Note: the PDK is modified. The flow below ran on IHP SG13G2 with a modified .lib file, in which the cells' delays, pin capacitances and power were randomly rescaled. The results are therefore not those of the original IHP SG13G2. The other PDK files (.lef, .gds, wire RC) are unchanged.

===== config.mk =====
export PLATFORM = ihp-sg13g2
export DESIGN_NAME = seven_seg_scan_ctrl
export DESIGN_NICKNAME = d
export VERILOG_FILES = /design/src/rtl/seven_seg_scan_ctrl.sv
export SDC_FILE = /design/constraint.sdc
export NUM_CORES = 1
export LEC_CHECK = 0
export ABC_AREA = 0
export BUFFER_PORTS_ARGS = -buffer_cell sg13g2_buf_4
export CORE_MARGIN = 22
export CORE_UTILIZATION = 52
export DETAILED_ROUTE_END_ITERATION = 10
export GPL_ROUTABILITY_DRIVEN = 0
export GPL_TIMING_DRIVEN = 0
export LIB_FILES = /design/modified/sg13g2_stdcell_typ_1p20V_25C.lib
export PLACE_DENSITY_LB_ADDON = 0.15
export SLEW_MARGIN = 20
export SYNTH_ARGS = -nofsm -noshare
export SYNTH_HDL_FRONTEND = slang
export SYNTH_SLANG_ARGS = --single-unit

===== constraint.sdc =====
create_clock -name Clk -period 0.9 [get_ports Clk]
set_input_delay 0.045 -clock Clk [delete_from_list [all_inputs] [get_ports Clk]]
set_output_delay 0.045 -clock Clk [all_outputs]
set_load 0.02 [all_outputs]

===== src/rtl/seven_seg_scan_ctrl.sv =====
// Purpose : N-digit multiplexed 7-segment scan driver with shadow-register updates,
//           leading-zero blanking and a per-digit enable mask.
// Latency : out7/en_out are registered; they follow the scan index by one Clk.
//           A load becomes visible at the next frame start.
// Backpr. : none; load is a fire-and-forget strobe, and the last load before a frame start wins.
// Option  : define SEVSEG_BLINK_EN to add the blink_mask input and the BLINK_FRAMES frame counter.
module seven_seg_scan_ctrl #(
    parameter int NUM_DIGITS     = 8,
    parameter int PRESCALE       = 100000,
    parameter bit ACTIVE_LOW_OUT = 1'b1
`ifdef SEVSEG_BLINK_EN
    ,
    parameter int BLINK_FRAMES   = 64
`endif
) (
    input  logic                      Clk,
    input  logic                      Reset,
    input  logic [4*NUM_DIGITS-1:0]   value_in,
    input  logic                      load,
    input  logic                      blank_lz,
    input  logic [NUM_DIGITS-1:0]     digit_mask,
`ifdef SEVSEG_BLINK_EN
    input  logic [NUM_DIGITS-1:0]     blink_mask,
`endif
    output logic                      pending,
    output logic                      frame_tick,
    output logic [6:0]                out7,
    output logic [NUM_DIGITS-1:0]     en_out
);

    localparam int IDX_W = (NUM_DIGITS > 1) ? $clog2(NUM_DIGITS) : 1;
    localparam int PS_W  = (PRESCALE > 1)   ? $clog2(PRESCALE)   : 1;

    localparam logic [IDX_W-1:0]      LAST_IDX = IDX_W'(NUM_DIGITS - 1);
    localparam logic [PS_W-1:0]       LAST_PS  = PS_W'(PRESCALE - 1);

    // "Off" levels for the pins, depending on board polarity
    localparam logic [6:0]            SEG_OFF  = ACTIVE_LOW_OUT ? 7'h7F : 7'h00;
    localparam logic [NUM_DIGITS-1:0] EN_OFF   = ACTIVE_LOW_OUT ? {NUM_DIGITS{1'b1}}
                                                                : {NUM_DIGITS{1'b0}};
    localparam logic                  EN_ON_BIT = ~ACTIVE_LOW_OUT;

    // Active-high hex decode, bit order {g,f,e,d,c,b,a}; b and d are lowercase,
    // and 6 and 9 are drawn with their tails.
    function automatic logic [6:0] hex7(input logic [3:0] nib);
        logic [6:0] seg;
        seg = 7'h00;
        case (nib)
            4'h0: seg = 7'h3F;
            4'h1: seg = 7'h06;
            4'h2: seg = 7'h5B;
            4'h3: seg = 7'h4F;
            4'h4: seg = 7'h66;
            4'h5: seg = 7'h6D;
            4'h6: seg = 7'h7D;
            4'h7: seg = 7'h07;
            4'h8: seg = 7'h7F;
            4'h9: seg = 7'h6F;
            4'hA: seg = 7'h77;
            4'hB: seg = 7'h7C;
            4'hC: seg = 7'h39;
            4'hD: seg = 7'h5E;
            4'hE: seg = 7'h79;
            4'hF: seg = 7'h71;
            default: seg = 7'h00;
        endcase
        return seg;
    endfunction

    // State
    logic [PS_W-1:0]          prescale_q, prescale_d;
    logic [IDX_W-1:0]         index_q,    index_d;
    logic [4*NUM_DIGITS-1:0]  shadow_q,   shadow_d;
    logic [4*NUM_DIGITS-1:0]  display_q,  display_d;
    logic                     pending_q,  pending_d;
    logic                     frame_tick_q, frame_tick_d;
    logic [6:0]               seg_q,      seg_d;
    logic [NUM_DIGITS-1:0]    en_q,       en_d;

    // Combinational helpers
    logic                     slot_tick;
    logic                     frame_start;
    logic                     lz_run;
    logic [NUM_DIGITS-1:0]    lz_dark;
    logic [NUM_DIGITS-1:0]    blink_dark;
    logic [NUM_DIGITS-1:0]    digit_dark;
    logic [3:0]               cur_nib;
    logic                     cur_dark;

    // Prescaler and scan index: one slot per PRESCALE cycles, wrap to digit 0 marks a frame
    always_comb begin
        slot_tick   = (prescale_q == LAST_PS);
        prescale_d  = slot_tick ? '0 : prescale_q + PS_W'(1);
        index_d     = index_q;
        if (slot_tick) begin
            index_d = (index_q == LAST_IDX) ? '0 : index_q + IDX_W'(1);
        end
        frame_start = slot_tick && (index_q == LAST_IDX);
    end

    // Shadow/display handoff: a load always lands in the shadow; the display only
    // takes the shadow at a frame start, so a digit never changes mid-frame.
    always_comb begin
        shadow_d     = load ? value_in : shadow_q;
        display_d    = display_q;
        pending_d    = pending_q;
        frame_tick_d = frame_start;
        if (frame_start && pending_q) begin
            display_d = shadow_q;
            pending_d = 1'b0;
        end
        // A load coinciding with the transfer leaves fresh data waiting
        if (load) begin
            pending_d = 1'b1;
        end
    end

    // Leading-zero blanking: walk from the most significant digit down while every nibble is zero
    always_comb begin
        lz_run  = 1'b1;
        lz_dark = '0;
        for (int i = NUM_DIGITS - 1; i >= 0; i--) begin
            lz_run     = lz_run && (display_q[4*i +: 4] == 4'h0);
            lz_dark[i] = blank_lz && lz_run && (i != 0);
        end
    end

`ifdef SEVSEG_BLINK_EN
    localparam int BF_W = $clog2(2 * BLINK_FRAMES);
    localparam logic [BF_W-1:0] BF_LAST = BF_W'(2 * BLINK_FRAMES - 1);
    localparam logic [BF_W-1:0] BF_HALF = BF_W'(BLINK_FRAMES);

    logic [BF_W-1:0] blink_cnt_q, blink_cnt_d;

    // Frame counter over one full blink period; the upper half is the dark phase
    always_comb begin
        blink_cnt_d = blink_cnt_q;
        if (frame_start) begin
            blink_cnt_d = (blink_cnt_q == BF_LAST) ? '0 : blink_cnt_q + BF_W'(1);
        end
        blink_dark = (blink_cnt_q >= BF_HALF) ? blink_mask : '0;
    end

    // Blink frame counter register
    always_ff @(posedge Clk or negedge Reset) begin
        if (!Reset) begin
            blink_cnt_q <= '0;
        end else begin
            blink_cnt_q <= blink_cnt_d;
        end
    end
`else
    // Without the blink option no digit is ever blink-darkened
    always_comb begin
        blink_dark = '0;
    end
`endif

    // Per-digit darkness: mask, then leading-zero blanking, then blink
    always_comb begin
        digit_dark = ~digit_mask | lz_dark | blink_dark;
    end

    // Output decode for the current slot; at most one enable bit is ever driven on
    always_comb begin
        cur_nib  = 4'h0;
        cur_dark = 1'b1;
        en_d     = EN_OFF;
        for (int i = 0; i < NUM_DIGITS; i++) begin
            if (index_q == IDX_W'(i)) begin
                cur_nib  = display_q[4*i +: 4];
                cur_dark = digit_dark[i];
                if (!digit_dark[i]) begin
                    en_d[i] = EN_ON_BIT;
                end
            end
        end
        if (cur_dark) begin
            seg_d = SEG_OFF;
        end else if (ACTIVE_LOW_OUT) begin
            seg_d = ~hex7(cur_nib);
        end else begin
            seg_d = hex7(cur_nib);
        end
    end

    // State registers; reset restarts the scan at digit 0 and drops any queued value
    always_ff @(posedge Clk or negedge Reset) begin
        if (!Reset) begin
            prescale_q   <= '0;
            index_q      <= '0;
            shadow_q     <= '0;
            display_q    <= '0;
            pending_q    <= 1'b0;
            frame_tick_q <= 1'b0;
            seg_q        <= SEG_OFF;
            en_q         <= EN_OFF;
        end else begin
            prescale_q   <= prescale_d;
            index_q      <= index_d;
            shadow_q     <= shadow_d;
            display_q    <= display_d;
            pending_q    <= pending_d;
            frame_tick_q <= frame_tick_d;
            seg_q        <= seg_d;
            en_q         <= en_d;
        end
    end

    assign pending    = pending_q;
    assign frame_tick = frame_tick_q;
    assign out7       = seg_q;
    assign en_out     = en_q;

endmodule


===== ihp-sg13g2_excerpts/config.mk =====
# Excerpt of ihp-sg13g2/config.mk
# The design's config.mk overrides what is set with ?=.
export DONT_USE_CELLS += \
sg13g2_lgcp_1 \
sg13g2_sighold \
sg13g2_slgcp_1 \
sg13g2_dfrbp_2
export IO_PLACER_V ?= Metal2
export IO_PLACER_H ?= Metal3
export CORE_MARGIN ?= 17.5
export PLACE_DENSITY ?= 0.65
export MIN_ROUTING_LAYER    ?= Metal2
export MAX_ROUTING_LAYER    ?= Metal5

===== ihp-sg13g2_excerpts/tech.lef =====
# Excerpt of ihp-sg13g2/lef/sg13g2_tech.lef
LAYER Metal1
  TYPE ROUTING ;
  DIRECTION HORIZONTAL ;
  PITCH 0.42 ;
  WIDTH 0.16 ;
END Metal1
LAYER Metal2
  TYPE ROUTING ;
  DIRECTION VERTICAL ;
  PITCH 0.48 ;
  WIDTH 0.20 ;
END Metal2
LAYER Metal3
  TYPE ROUTING ;
  DIRECTION HORIZONTAL ;
  PITCH 0.42 ;
  WIDTH 0.20 ;
END Metal3
LAYER Metal4
  TYPE ROUTING ;
  DIRECTION VERTICAL ;
  PITCH 0.48 ;
  WIDTH 0.20 ;
END Metal4
LAYER Metal5
  TYPE ROUTING ;
  DIRECTION HORIZONTAL ;
  PITCH 0.42 ;
  WIDTH 0.20 ;
END Metal5
# Excerpt of ihp-sg13g2/lef/sg13g2_stdcell.lef
SITE CoreSite
  CLASS CORE ;
  SIZE 0.48 BY 3.78 ;
END CoreSite

===== ihp-sg13g2_excerpts/setRC.tcl =====
# Excerpt of ihp-sg13g2/setRC.tcl
# kohm/um and pF/um, for estimates until the routed wires are extracted.
set_layer_rc -layer Metal2 -resistance 2.53519E-03 -capacitance 1.69121E-04
set_layer_rc -layer Metal3 -resistance 1.54329E-03 -capacitance 1.82832E-04
set_layer_rc -layer Metal4 -resistance 6.31424E-04 -capacitance 1.66454E-04
set_layer_rc -layer Metal5 -resistance 6.84051E-04 -capacitance 8.57431E-05
set_wire_rc -signal -resistance 2.07259E-03 -capacitance 1.73072E-04
set_wire_rc -clock -resistance 2.48603E-03 -capacitance 1.44812E-04

===== ihp-sg13g2_excerpts/modified/cells.lib =====
/* modified .lib: these are not the original PDK's values */
/* Excerpt of the modified library that the flow read. Cells: for some kinds of gate, the type with
   the most total area after synthesis of run 1. It also covers part of the worst setup path after
   synthesis of run 1. Delay tables are given for some arcs of that path, cut to the rows and
   columns near its slews and loads. Of an arc's conditions, only those that set its delay on the
   path are kept. The other tables are samples, cut to their first index points. Other cells,
   attributes and tables are omitted. */
/* /design/modified/sg13g2_stdcell_typ_1p20V_25C.lib (modified) */
library (sg13g2_stdcell_typ_1p20V_25C) {
  delay_model : table_lookup;
  capacitive_load_unit (1,pf);
  leakage_power_unit : "1pW";
  time_unit : "1ns";
  voltage_unit : "1V";
  nom_voltage : 1.2;
  power_lut_template (POWER_7x7ds1) {
    variable_1 : input_transition_time;
    variable_2 : total_output_net_capacitance;
  }
  lu_table_template (TIMING_DELAY_7x7ds1) {
    variable_1 : input_net_transition;
    variable_2 : total_output_net_capacitance;
  }
  power_lut_template (passive_POWER_7x1ds1) {
    variable_1 : input_transition_time;
  }
  cell (sg13g2_a221oi_1) {
    area : 14.5152;
    cell_leakage_power : 142.07;
    pin (Y) {
      direction : "output";
      function : "!((A1*A2)+(B1*B2)+C1)";
      timing () {
        related_pin : "A1";
        timing_sense : negative_unate;
        timing_type : combinational;
        cell_rise (TIMING_DELAY_7x7ds1) {
          index_1 ("0.0186, 0.0966");
          index_2 ("0.001, 0.0234, 0.039");
          values ( \
            "0.0758209, 0.218219, 0.315894", \
            "0.0959473, 0.239838, 0.337756" \
          );
        }
      }
    }
    pin (A1) {
      direction : "input";
      capacitance : 0.00272923;
    }
    pin (A2) {
      direction : "input";
      capacitance : 0.00276227;
    }
    pin (B1) {
      direction : "input";
      capacitance : 0.00269057;
    }
    pin (B2) {
      direction : "input";
      capacitance : 0.00277894;
    }
    pin (C1) {
      direction : "input";
      capacitance : 0.00262743;
    }
  }
  cell (sg13g2_and2_1) {
    area : 9.072;
    cell_leakage_power : 103.208;
    pin (X) {
      direction : "output";
      function : "(A*B)";
    }
    pin (A) {
      direction : "input";
      capacitance : 0.00239001;
    }
    pin (B) {
      direction : "input";
      capacitance : 0.00238395;
    }
  }
  cell (sg13g2_and4_1) {
    area : 14.5152;
    pin (X) {
      direction : "output";
      function : "(A*B*C*D)";
      timing () {
        related_pin : "D";
        timing_sense : positive_unate;
        timing_type : combinational;
        cell_rise (TIMING_DELAY_7x7ds1) {
          index_1 ("0.0966, 0.174");
          index_2 ("0.001, 0.0234");
          values ( \
            "0.135771, 0.203187", \
            "0.152399, 0.220662" \
          );
        }
      }
    }
    pin (A) {
      direction : "input";
      capacitance : 0.00222758;
    }
    pin (B) {
      direction : "input";
      capacitance : 0.00234604;
    }
    pin (C) {
      direction : "input";
      capacitance : 0.00234172;
    }
    pin (D) {
      direction : "input";
      capacitance : 0.0023492;
    }
  }
  cell (sg13g2_buf_8) {
    area : 23.5872;
    cell_leakage_power : 803.52;
    pin (X) {
      direction : "output";
      function : "A";
      timing () {
        related_pin : "A";
        timing_sense : positive_unate;
        timing_type : combinational;
        cell_rise (TIMING_DELAY_7x7ds1) {
          index_1 ("0.0186, 0.0966");
          index_2 ("0.001, 0.1872");
          values ( \
            "0.0335222, 0.0772266", \
            "0.0562071, 0.100617" \
          );
        }
      }
    }
    pin (A) {
      direction : "input";
      capacitance : 0.00659565;
    }
  }
  cell (sg13g2_dfrbpq_1) {
    area : 48.9888;
    cell_leakage_power : 684.091;
    pin (Q) {
      direction : "output";
      function : "IQ";
      timing () {
        related_pin : "CLK";
        timing_sense : non_unate;
        timing_type : rising_edge;
        cell_rise (TIMING_DELAY_7x7ds1) {
          index_1 ("0.0186, 0.0966");
          index_2 ("0.001, 0.0234, 0.039");
          values ( \
            "0.106292, 0.150658, 0.180113", \
            "0.13184, 0.176597, 0.206131" \
          );
        }
      }
    }
    pin (CLK) {
      direction : "input";
      capacitance : 0.00213265;
      internal_power () {
        rise_power (passive_POWER_7x1ds1) {
          index_1 ("0.0186, 0.0966");
          values ( \
            "0.0127038, 0.0122596" \
          );
        }
      }
    }
    pin (D) {
      direction : "input";
      capacitance : 0.00109311;
    }
    pin (RESET_B) {
      direction : "input";
      capacitance : 0.00391673;
    }
    ff (IQ,IQN) {
      clear : "RESET_B'";
      clocked_on : "CLK";
      next_state : "D";
    }
  }
  cell (sg13g2_inv_1) {
    area : 5.4432;
    cell_leakage_power : 78.754;
    pin (Y) {
      direction : "output";
      function : "!(A)";
      timing () {
        related_pin : "A";
        timing_sense : negative_unate;
        timing_type : combinational;
        cell_rise (TIMING_DELAY_7x7ds1) {
          index_1 ("0.0186, 0.0966, 0.174");
          index_2 ("0.001, 0.0234, 0.039");
          values ( \
            "0.0213873, 0.0882928, 0.133262", \
            "0.0414267, 0.132474, 0.179236", \
            "0.0514377, 0.167471, 0.219686" \
          );
        }
      }
    }
    pin (A) {
      direction : "input";
      capacitance : 0.00260938;
    }
  }
  cell (sg13g2_mux2_1) {
    area : 18.144;
    cell_leakage_power : 371.972;
    pin (X) {
      direction : "output";
      function : "(!S*A0)+(S*A1)";
      timing () {
        related_pin : "S";
        timing_sense : negative_unate;
        timing_type : combinational;
        when : "(A0 * !A1)";
        cell_fall (TIMING_DELAY_7x7ds1) {
          index_1 ("0.0186, 0.0966");
          index_2 ("0.001, 0.0234");
          values ( \
            "0.139993, 0.206731", \
            "0.173712, 0.240377" \
          );
        }
      }
      internal_power () {
        related_pin : "S";
        rise_power (POWER_7x7ds1) {
          index_1 ("0.0186, 0.0966, 0.174");
          index_2 ("0.001, 0.0234, 0.039");
          values ( \
            "0.0112552, 0.0117271, 0.0117612", \
            "0.0111419, 0.0115899, 0.0116624", \
            "0.0111032, 0.0114635, 0.0115398" \
          );
        }
      }
    }
    pin (A0) {
      direction : "input";
      capacitance : 0.00272494;
    }
    pin (A1) {
      direction : "input";
      capacitance : 0.00282692;
    }
    pin (S) {
      direction : "input";
      capacitance : 0.0049493;
    }
  }
  cell (sg13g2_nand2_2) {
    area : 10.8864;
    pin (Y) {
      direction : "output";
      function : "!(A*B)";
      timing () {
        related_pin : "B";
        timing_sense : negative_unate;
        timing_type : combinational;
        cell_fall (TIMING_DELAY_7x7ds1) {
          index_1 ("0.0186, 0.0966, 0.174");
          index_2 ("0.001, 0.0468, 0.078");
          values ( \
            "0.0184469, 0.0732518, 0.109822", \
            "0.0315455, 0.0935842, 0.130549", \
            "0.0388995, 0.110937, 0.149576" \
          );
        }
      }
    }
    pin (A) {
      direction : "input";
      capacitance : 0.00615078;
    }
    pin (B) {
      direction : "input";
      capacitance : 0.00628444;
    }
  }
  cell (sg13g2_nand3_1) {
    area : 9.072;
    cell_leakage_power : 72.3634;
    pin (Y) {
      direction : "output";
      function : "!(A*B*C)";
    }
    pin (A) {
      direction : "input";
      capacitance : 0.00316775;
    }
    pin (B) {
      direction : "input";
      capacitance : 0.00331044;
    }
    pin (C) {
      direction : "input";
      capacitance : 0.00327709;
    }
  }
  cell (sg13g2_nor2_1) {
    area : 7.2576;
    cell_leakage_power : 115.264;
    pin (Y) {
      direction : "output";
      function : "!(A+B)";
    }
    pin (A) {
      direction : "input";
      capacitance : 0.00234132;
    }
    pin (B) {
      direction : "input";
      capacitance : 0.00224768;
    }
  }
  cell (sg13g2_nor3_2) {
    area : 16.3296;
    pin (Y) {
      direction : "output";
      function : "!(A+B+C)";
      timing () {
        related_pin : "A";
        timing_sense : negative_unate;
        timing_type : combinational;
        cell_rise (TIMING_DELAY_7x7ds1) {
          index_1 ("0.0186, 0.0966, 0.174");
          index_2 ("0.001, 0.0468");
          values ( \
            "0.0439869, 0.172943", \
            "0.059781, 0.190179", \
            "0.0691583, 0.203873" \
          );
        }
      }
    }
    pin (A) {
      direction : "input";
      capacitance : 0.00443496;
    }
    pin (B) {
      direction : "input";
      capacitance : 0.00442889;
    }
    pin (C) {
      direction : "input";
      capacitance : 0.00429032;
    }
  }
  cell (sg13g2_o21ai_1) {
    area : 9.072;
    cell_leakage_power : 97.5128;
    pin (Y) {
      direction : "output";
      function : "!((A1+A2)*B1)";
      timing () {
        related_pin : "A1";
        timing_sense : negative_unate;
        timing_type : combinational;
        cell_rise (TIMING_DELAY_7x7ds1) {
          index_1 ("0.0186, 0.0966");
          index_2 ("0.001, 0.0234");
          values ( \
            "0.0394365, 0.13194", \
            "0.0562555, 0.151059" \
          );
        }
      }
    }
    pin (A1) {
      direction : "input";
      capacitance : 0.00333783;
    }
    pin (A2) {
      direction : "input";
      capacitance : 0.00330719;
    }
    pin (B1) {
      direction : "input";
      capacitance : 0.00317753;
    }
  }
  cell (sg13g2_or2_1) {
    area : 9.072;
    cell_leakage_power : 126.385;
    pin (X) {
      direction : "output";
      function : "(A+B)";
      timing () {
        related_pin : "A";
        timing_sense : positive_unate;
        timing_type : combinational;
        cell_rise (TIMING_DELAY_7x7ds1) {
          index_1 ("0.0186, 0.0966");
          index_2 ("0.001, 0.0234, 0.039");
          values ( \
            "0.0484754, 0.105213, 0.142566", \
            "0.0804361, 0.137624, 0.175022" \
          );
        }
      }
    }
    pin (A) {
      direction : "input";
      capacitance : 0.00254281;
    }
    pin (B) {
      direction : "input";
      capacitance : 0.00236603;
    }
  }
  cell (sg13g2_xnor2_1) {
    area : 14.5152;
    cell_leakage_power : 284.36;
    pin (Y) {
      direction : "output";
      function : "!(A^B)";
      timing () {
        related_pin : "A";
        timing_sense : non_unate;
        timing_type : combinational;
        cell_rise (TIMING_DELAY_7x7ds1) {
          index_1 ("0.0186, 0.0966, 0.174");
          index_2 ("0.001, 0.0234");
          values ( \
            "0.0391652, 0.134219", \
            "0.0589952, 0.15738", \
            "0.071314, 0.177384" \
          );
        }
      }
      internal_power () {
        related_pin : "B";
        rise_power (POWER_7x7ds1) {
          index_1 ("0.0186, 0.0966, 0.174");
          index_2 ("0.001, 0.0234");
          values ( \
            "0.00962514, 0.00958514", \
            "0.00921714, 0.0094079", \
            "0.00922389, 0.00942476" \
          );
        }
      }
    }
    pin (A) {
      direction : "input";
      capacitance : 0.0059591;
    }
    pin (B) {
      direction : "input";
      capacitance : 0.00539361;
    }
  }
}

The following results are with the modified .lib, not the original.
Word level (Yosys, flattened, before mapping)
Memories as Yosys holds them, arrays and structs flattened. Cells that the tools add are included.

Divide/modulo/power cells: 0. $lt $le $gt $ge: 0. $add $sub $neg: 2. Eq/ne operators: 8. Reduce and logical (&&, ||, !) cells: 24. Shift-type cells: 0. Bitwise gates (word level): 3. Muxes and demuxes: 38. Multipliers: 0.

Operators with widths (count): 4-bit two-way mux (8); 4-bit logical NOT (7); 1-bit two-way mux (26); 17-bit by 1-bit adder with 17-bit output (second input constant) (1); 17-bit == test (second input constant) (1); 17-bit two-way mux (1); 1-bit logical AND (15); 7-bit two-way mux (2); 3-bit == test (second input constant) (4); 8-bit inverter (1); 8-bit OR (1); 7-bit inverter (1); 3-bit by 2-bit == test with 1-bit output (second input constant) (2); 3-bit by 1-bit adder with 3-bit output (second input constant) (1); 3-bit by 1-bit == test with 1-bit output (second input constant) (1); 3-bit logical NOT (1); 3-bit two-way mux (1); 2-bit nonzero test (1).

ROM bits: 112. Bits in latches: 0. Output and inout bits: 17. Word-level logic and storage cells: 84. RAM bits: 0. Register bits: 101. Memories kept: 1.

Memory list: (no name shown) (depth 16, width 7, read ports 1, clocked after Yosys merged registers in 0, wr ports 0, line 48) `case (nib)`.

Depth between registers and ports, before layout
Gate-level depths: netlist of run 1.

Word-level depth: 20. Depth in mapped cells: 9. Gate-level depth less buffers: 6.

Least setup slack after synthesis of run 1
No wires, ideal clock.

Path type: register -> register. From: register prescale_q[1]. To: register display_q[0]. Setup slack: -40 ps. Stages on the path, launching flop included: 8. Arrival time: 857 ps. Path through: dfrbpq_1 and4_1 nand2_2 nor3_2 and4_1 buf_8 buf_8 mux2_1.

Longest elaborated chain between the ends: 3.

RTL lines: from (decl) (line 71) `logic [PS_W-1:0] prescale_q, prescale_d;`; from (signal assigned) (line 199) `prescale_q <= prescale_d;`; 17-bit == test (line 92) `slot_tick = (prescale_q == LAST_PS);`; 1-bit logical AND (line 98) `frame_start = slot_tick && (index_q == LAST_IDX);`; 1-bit logical AND (line 108) `if (frame_start && pending_q) begin`; to (signal assigned) (line 202) `display_q <= display_d;`; to (decl) (line 74) `logic [4*NUM_DIGITS-1:0] display_q, display_d;`.

Every way passes these cells. A chain may end at the register's enable or synchronous reset.

Worst setup path after layout of run 1
From: register index_q[1]. To: register seg_q[0] (netlist: out7[0]).

Longest elaborated chain between the ends: 13. Elaborated cells between the ends (all ways): 28. Classes of those cells: eq/ne: 7; mux: 18; bitwise: 1; reduce/logical: 1; memory: 1.

RTL lines: from (decl) (line 72) `logic [IDX_W-1:0] index_q, index_d;`; from (signal assigned) (line 200) `index_q <= index_d;`; 3-bit logical NOT (line 170) `if (index_q == IDX_W'(i)) begin`; 4-bit two-way mux (8 in series) (line 170); memory read 16 x 7 bit; 7-bit two-way mux (line 178) `if (cur_dark) begin`; 7-bit inverter (line 181) `seg_d = ~hex7(cur_nib);`; 7-bit two-way mux * (line 178); to (signal assigned) (line 205) `seg_q <= seg_d;`; to (decl) (line 77) `logic [6:0] seg_q, seg_d;`.

Every way passes the cells marked *; elsewhere a longest branch is shown, timed or not. The select of a mux whose other input is x is not followed.

Use of the excerpt's cells after synthesis of run 1
Instances and area: dfrbpq_1 (count 101, total area 4947.9 sq um); mux2_1 (count 71, total area 1288.2 sq um); xnor2_1 (count 11, total area 159.7 sq um); nor2_1 (count 19, total area 137.9 sq um); inv_1 (count 25, total area 136.1 sq um); a221oi_1 (count 8, total area 116.1 sq um); nand3_1 (count 12, total area 108.9 sq um); buf_8 (count 4, total area 94.3 sq um); and2_1 (count 7, total area 63.5 sq um); o21ai_1 (count 5, total area 45.4 sq um); and4_1 (count 3, total area 43.5 sq um); or2_1 (count 2, total area 18.1 sq um); nor3_2 (count 1, total area 16.3 sq um); nand2_2 (count 1, total area 10.9 sq um); other types (19) (count 89, total area 1045.0 sq um); all cells (count 359, total area 8231.8 sq um).

Cell delays on the worst setup path before layout of run 1
No wires, ideal clock.

Path type: register -> register. Clock arrival at the launching flip-flop: 0.0000 ns.

Arcs: dfrbpq_1 (pins CLK to Q, edges rise to rise, input transition 0.0000 ns, load 0.0147 pF, cell delay 0.1274 ns); and4_1 (pins B to X, edges rise to rise, input transition 0.0475 ns, load 0.0189 pF, cell delay 0.1662 ns); nand2_2 (pins B to Y, edges rise to fall, input transition 0.0807 ns, load 0.0122 pF, cell delay 0.0436 ns); nor3_2 (pins A to Y, edges fall to rise, input transition 0.0299 ns, load 0.0287 pF, cell delay 0.1244 ns); and4_1 (pins D to X, edges rise to rise, input transition 0.1345 ns, load 0.0067 pF, cell delay 0.1612 ns); buf_8 (pins A to X, edges rise to rise, input transition 0.0434 ns, load 0.0301 pF, cell delay 0.0476 ns); buf_8 (pins A to X, edges rise to rise, input transition 0.0177 ns, load 0.0500 pF, cell delay 0.0448 ns); mux2_1 (pins S to X, edges rise to fall, input transition 0.0228 ns, load 0.0011 pF, cell delay 0.1421 ns).

Arrival time: 0.8572 ns. Data required time: 0.8174 ns. Setup slack: -0.0397 ns.

The following results are with the modified .lib, not the original.
==> run metrics, run 1 <==
Die Y-Extent=170 um; critical path cell sequence=buf_16 > mux2_1 > mux2_1 > a221oi_1 > buf_2 > buf_8 > xnor2_1 > mux2_1 > a221oi_1; DRC viols=0; final non-filler cell total=518; dpl hpwl=~10000 um; Yosys warning count=1; sequential power share=approximately three fifths; Slew Viols, Final=0; share of Yosys cell area claimed by the top area cell type=60.1%; PD cells=between 1000 and 1500 nW/um^2; Setup crit end kind=flip-flop; unrepaired setup endpoints after global routing=yes; fin util=slightly below 70%; Hold Fails Final Rpt=0; area grow syn2layout=29.4%; CP max stage delay=approximately 150 ps; cell mode on critical path=mux2_1; CTS tree=built; Die Area=28800 um^2; die width=~170 um; pins over their fanout limit=1; vias in the first global route=approximately 3400; final worst setup slack=-114 ps; Worst-Skew Late Latency=170 ps; Fmax=986 MHz; PortBufs=59; switching power=~1100 uW; Critical Path Stages=9; Syn Inst Count=approximately 360; Mapped Nets=403; Final ANT Viol Nets=0; Buf/Inv on CP=3; Worst-path clk slew=20 ps; synthesized cell area=a little over 8000 um^2; hold path cells=4; Least-Margin Pin Slew=202 ps; # rows=33; Via density=~6.2; area leader, netlist=dfrbpq_1; Seq/Total Area, Yosys=between 60 and 70%; Area contributors post-synth=dfrbpq_1 60%, mux2_1 16%, xnor2_1 1.9%, mux4_1 1.9%, nor2_1 1.7%; first-pass GRT wire length=22700 um; largest net degree at the start of global routing=17; Final Skew=3.46 ps; Cell variety after synth=33; FF+latch count, synth=101; Synth Area per Inst=around 23 um^2; via count=roughly 3200; Total Nets Final=between 500 and 600; TritonCTS buffer count=17; CP Launch Type=flip-flop; GRT Total Usage=approximately 7%; minimum clock period=roughly 1000 ps; Leak Pwr=0.395 uW; critical setup path kind=flip-flop to flip-flop; crit share post-route=113%; Inst Count DP=about 450; initial antenna violation count=0; Gate power share=under 10%; crit path max-delay cell type=mux2_1; first-pass iteration count of the detailed router=4; CP max FO=7; Fin Setup TNS=-443 ps; Power, Total=roughly 12000 uW; critical path arrival=between 1000 and 1500 ps; sw frac=a little under a tenth; routed wire length=14600 um; Top Ports=61; Clk pwr share=34.6%; Wirelength per Cell=28.1 um; Worst Reg-to-Reg Cells=9; failing checks=max-fanout violations, negative setup slack; H-tree depth=4; Clock Sinks=a little over 100; status=complete, but fails checks; max-cap violation count=0; Largest delay share family, worst path=multiplexers; Initial Util=a little over half; max_slew headroom=around nine tenths; share of layout cells above drive strength 1=about 29%; Clock Root Buffer=buf_4; Core Region=between 15000 and 20000 um^2; Pint=about 11000 uW; # diodes=0; Worst Hold Class=input pin to flip-flop; deepest clock path buffer count=2; CP required=approximately 1000 ps; 1st-iter DRT viols=132; final setup vio count=7; VDD IR-drop max=between 15 and 20 mV; tap cells=0; Congestion Overflow GR=0
## cells in the mapped netlist (all sizes together)
cell and instances:
and4 3, a22oi 3, and2 7, or3 1, nand3 12, nand2b 4, mux4 4, nand2 13
nor2b 3, dfrbpq 101, nor3 6, buf 17, xor2 9, a21o 2, nor4 11, nand4 6
inv 28, a221oi 8, o21ai 5, or2 2, nand3b 4, mux2 71, xnor2 11, a21oi 9
nor2 19
## registers in the layout (all words and copies together) (netlist names)
register / flops
pending: 1
prescale_q: 17
shadow_q: 32
frame_tick: 1
out7: 7
display_q: 32
index_q: 3
en_out: 8
## final cells by class
class / count / area (um^2)
sequential: 101 / 4960
timing repair buffer: 132 / 1810
multi-input combinational: 213 / 2930
clock buffer: 28 / 492
inverter: 28 / 178
buffer: 16 / 278
fill: 656 / 4970
## repair_timing
item	4_1_cts	5_1_grt
pin swaps	10	11
resized for setup	52	22
endpoints found under the setup margin	41	39
hold buffers	7	0
endpoints found under the hold margin	7	0
setup buffers	25	10
## cells by family (layout without fill, tap and decap cells)
kind of cell    Yosys count  after routing  synth area share (%)
simple gates             91             91                  10.4
flops                   101            101                  60.1
mux                      75             75                  17.5
buf+inv                  45            204                  4.83
compound gates           27             27                  3.66
xor+xnor                 20             20                  3.53
## path summary, 6_finish.rpt
kind / slack [ps] / to / start
worst max-delay path: -110 / out7[0] / index_q[1]
worst min register to register: 200 / prescale_q[16] / prescale_q[16]
max in group asynchronous: 550 / shadow_q[27] / Reset
min in group asynchronous: 60 / shadow_q[9] / Reset
worst min-delay path: 10 / en_out[6] / digit_mask[6]
worst max register to register: -110 / out7[0] / index_q[1]
## worst min-delay path, stage by stage
cell and delay [ps]:
buf_4 40, nand3_1 30, nand2b_1 40, a21oi_1 20
## placed cells by master (no fill, tap or decap), types with 3 or more instances in the layout
cell type and count:
o21ai_1 5, buf_2 24, a221oi_1 8, mux4_1 4, buf_4 62, buf_8 27, nor2_1 18, nand2b_1 4
inv_2 4, xnor2_1 11, and2_1 6, buf_16 8, dfrbpq_1 92, dlygate4sd3_1 7, nand4_1 6, nand2_1 11
dfrbpq_2 9, inv_1 22, nand3b_1 4, a21oi_1 9, mux2_1 70, nand3_1 12, nor3_2 4, nor2b_1 3
xor2_1 9, buf_1 48, a22oi_1 3, nor4_1 9
## power groups by stage
stage / sequential [uW] / clock [uW] / combinational, uW
after CTS: 7190 / 4110 / 514
final: 7180 / 4070 / 511
after global routing: 7200 / 4270 / 543
after floorplan: 7200 / 0 / 159
after global placement: 7220 / 0 / 434
after detailed placement: 7220 / 0 / 475
## metrics by stage
step | cell area, um^2 | setup slack, ps | hold slack, ps
2_1_floorplan | 8240 | -19.8 | 102
3_3_place_gp | 9090 | -135 | 144
3_5_place_dp | 9310 | -374 | 145
4_1_cts | 10400 | -90.6 | 6.05
5_1_grt | 10700 | -159 | 1.13
6_report | 10700 | -114 | 14.3
## routing by layer
metal	up-vias	wire, um	GRT usage, %
Metal1	1657	-	-
Metal2	1454	7590	17.8
Metal3	82	6470	11.1
Metal4	3	473	0
Metal5	-	28	0
(Power assumes the default switching activity.)
==> inputs of run 2 (changes only) <==
- CORE_MARGIN: 22 -> not set
The following results are with the modified .lib, not the original.
==> run 2 against run 1 <==
The run still ends with max-fanout violations, negative setup slack unresolved. Critical path depth up 1. Register-to-register slack hardly changed. First-iteration DRC count is 11% higher. Sequential share of layout area shrank 1.0 points. Highest routed layer unchanged.
==> run metrics, run 2 (synthesis results as in run 1) <==
minimum clock period=a little over 1000 ps; Wirelength per Cell=around 27 um; DRC viols=0; Slew Viols, Final=0; top flop regs=display_q: 32 flops, shadow_q: 32 flops, prescale_q: 17 flops; routed wire length=15000 um; via count=between 3000 and 4000; Least-Margin Pin Slew=around 250 ps; hold path cells=2; VDD IR-drop max=19.0 mV; Final Skew=approximately 4.8 ps; unrepaired setup endpoints after global routing=yes; Final ANT Viol Nets=0; Core Region=around 15000 um^2; Hold Fails Final Rpt=0; r2r startpoint=index_q[1]; # diodes=0; dpl hpwl=10300 um; critical setup path kind=flip-flop to flip-flop; CP Launch Type=flip-flop; status=complete, but fails checks; HP Start=value_in[15]; Hold Path End=shadow_q[15]; TritonCTS buffer count=17; H-tree depth=4; # rows=32; initial antenna violation count=0; final setup vio count=35; Setup crit end kind=flip-flop; failing checks=max-fanout violations, negative setup slack; Worst-Skew Late Latency=roughly 170 ps; CP startpoint=index_q[1]; Fin Setup TNS=-713 ps; CTS tree=built; CP max FO=8; first-pass GRT wire length=around 23000 um; CP required=slightly below 1000 ps; final worst setup slack=-107 ps; GRT Total Usage=7.99%; placed inst area=9320 um^2; pins over their fanout limit=1; Die Area=between 20000 and 30000 um^2; vias in the first global route=3466; Leak Pwr=0.360 uW; critical path arrival=around 1100 ps; die width=around 160 um; PD cells=1090 nW/um^2; Fmax=993 MHz; Via density=5.99; Congestion Overflow GR=0; deepest clock path buffer count=2; max_slew headroom=between 90 and 100%; Worst Reg-to-Reg Cells=10; Top Ports=between 60 and 70; crit share post-route=112%; first-pass iteration count of the detailed router=6; Worst-path clk slew=about 20 ps; 1st-iter DRT viols=around 150; Die Y-Extent=161 um; final instance area=10900 um^2; most common cell after layout, fill and taps aside=dfrbpq_1; FF-to-FF setup slack=-110 ps; Layout fillers=~620; Initial Util=around 54%; most frequent cells in the layout=92 x dfrbpq_1, 72 x buf_1, 70 x mux2_1, 63 x buf_4, 30 x buf_2; Clock Root Buffer=buf_4; share of layout cells above drive strength 1=roughly 28%; largest net degree at the start of global routing=17; tap cells=0; max-cap violation count=0; Worst Hold Class=input pin to flip-flop; PortBufs=between 50 and 60; Worst R2R End=out7[0]; Total Nets Final=between 500 and 600; Clock Sinks=approximately 100; area grow syn2layout=32.3%
run 2: worst max-delay path, cell delays in order (launching register included):
cell and delay (ps):
dfrbpq_2 130, buf_16 40, buf_2 50, mux2_1 160, a22oi_1 90, o21ai_1 40
buf_1 40, buf_2 60, inv_2 50, mux2_1 170, a221oi_1 90
run 2: metal layers:
layer   part of all wire (%)  vias up  track usage [%]  wire [um]
Metal2                    52     1464             19.9       7850
Metal1                     -     1718                -          -
Metal4                   4.7        6            0.385        706
Metal5                  0.16        -                0         24
Metal3                    43      103             12.6       6400
run 2: what timing repair did:
item | 4_1_cts | 5_1_grt
pin swaps | 11 | 14
hold buffers | 7 | 1
endpoints found under the setup margin | 41 | 45
hold endpoints to repair | 7 | 1
gates resized for setup | 55 | 27
setup buffers | 50 | 22
run 2: area by class of cell:
cell class	count	area [um^2]	share of cell area [%]
flip-flops and latches	101	4960	45.6
inverters	28	171	1.57
repair buffers	160	2030	18.6
clock buffers	32	521	4.78
plain buffers	15	267	2.45
multi-input cells	213	2940	27.0
run 2: worst max-delay path by stage:
stage	endpoint	slack [ps]
final	out7[0]	-110
after global routing	out7[0]	-170
after CTS	out7[0]	-90
after detailed placement	out7[5]	-400
after global placement	out7[5]	-140
after floorplan	out7[5]	-20
run 2: metrics by stage:
stage               std cells  util (%)  setup WS, ps  hold slack [ps]  total power [uW]
floorplan                 359         -         -19.8              102              7360
global placement          418      60.0          -143              145              7650
detailed placement        449      61.5          -398              145              7700
CTS                       537      70.5         -90.8             9.34             11900
global route              549      71.9          -173            0.902             12100
finish                    549      71.9          -107             29.0             11900
run 2: power breakdown:
group	switching, uW	internal [uW]	total, uW
logic	130	388	518
clock network	921	3260	4180
registers	53.0	7130	7180
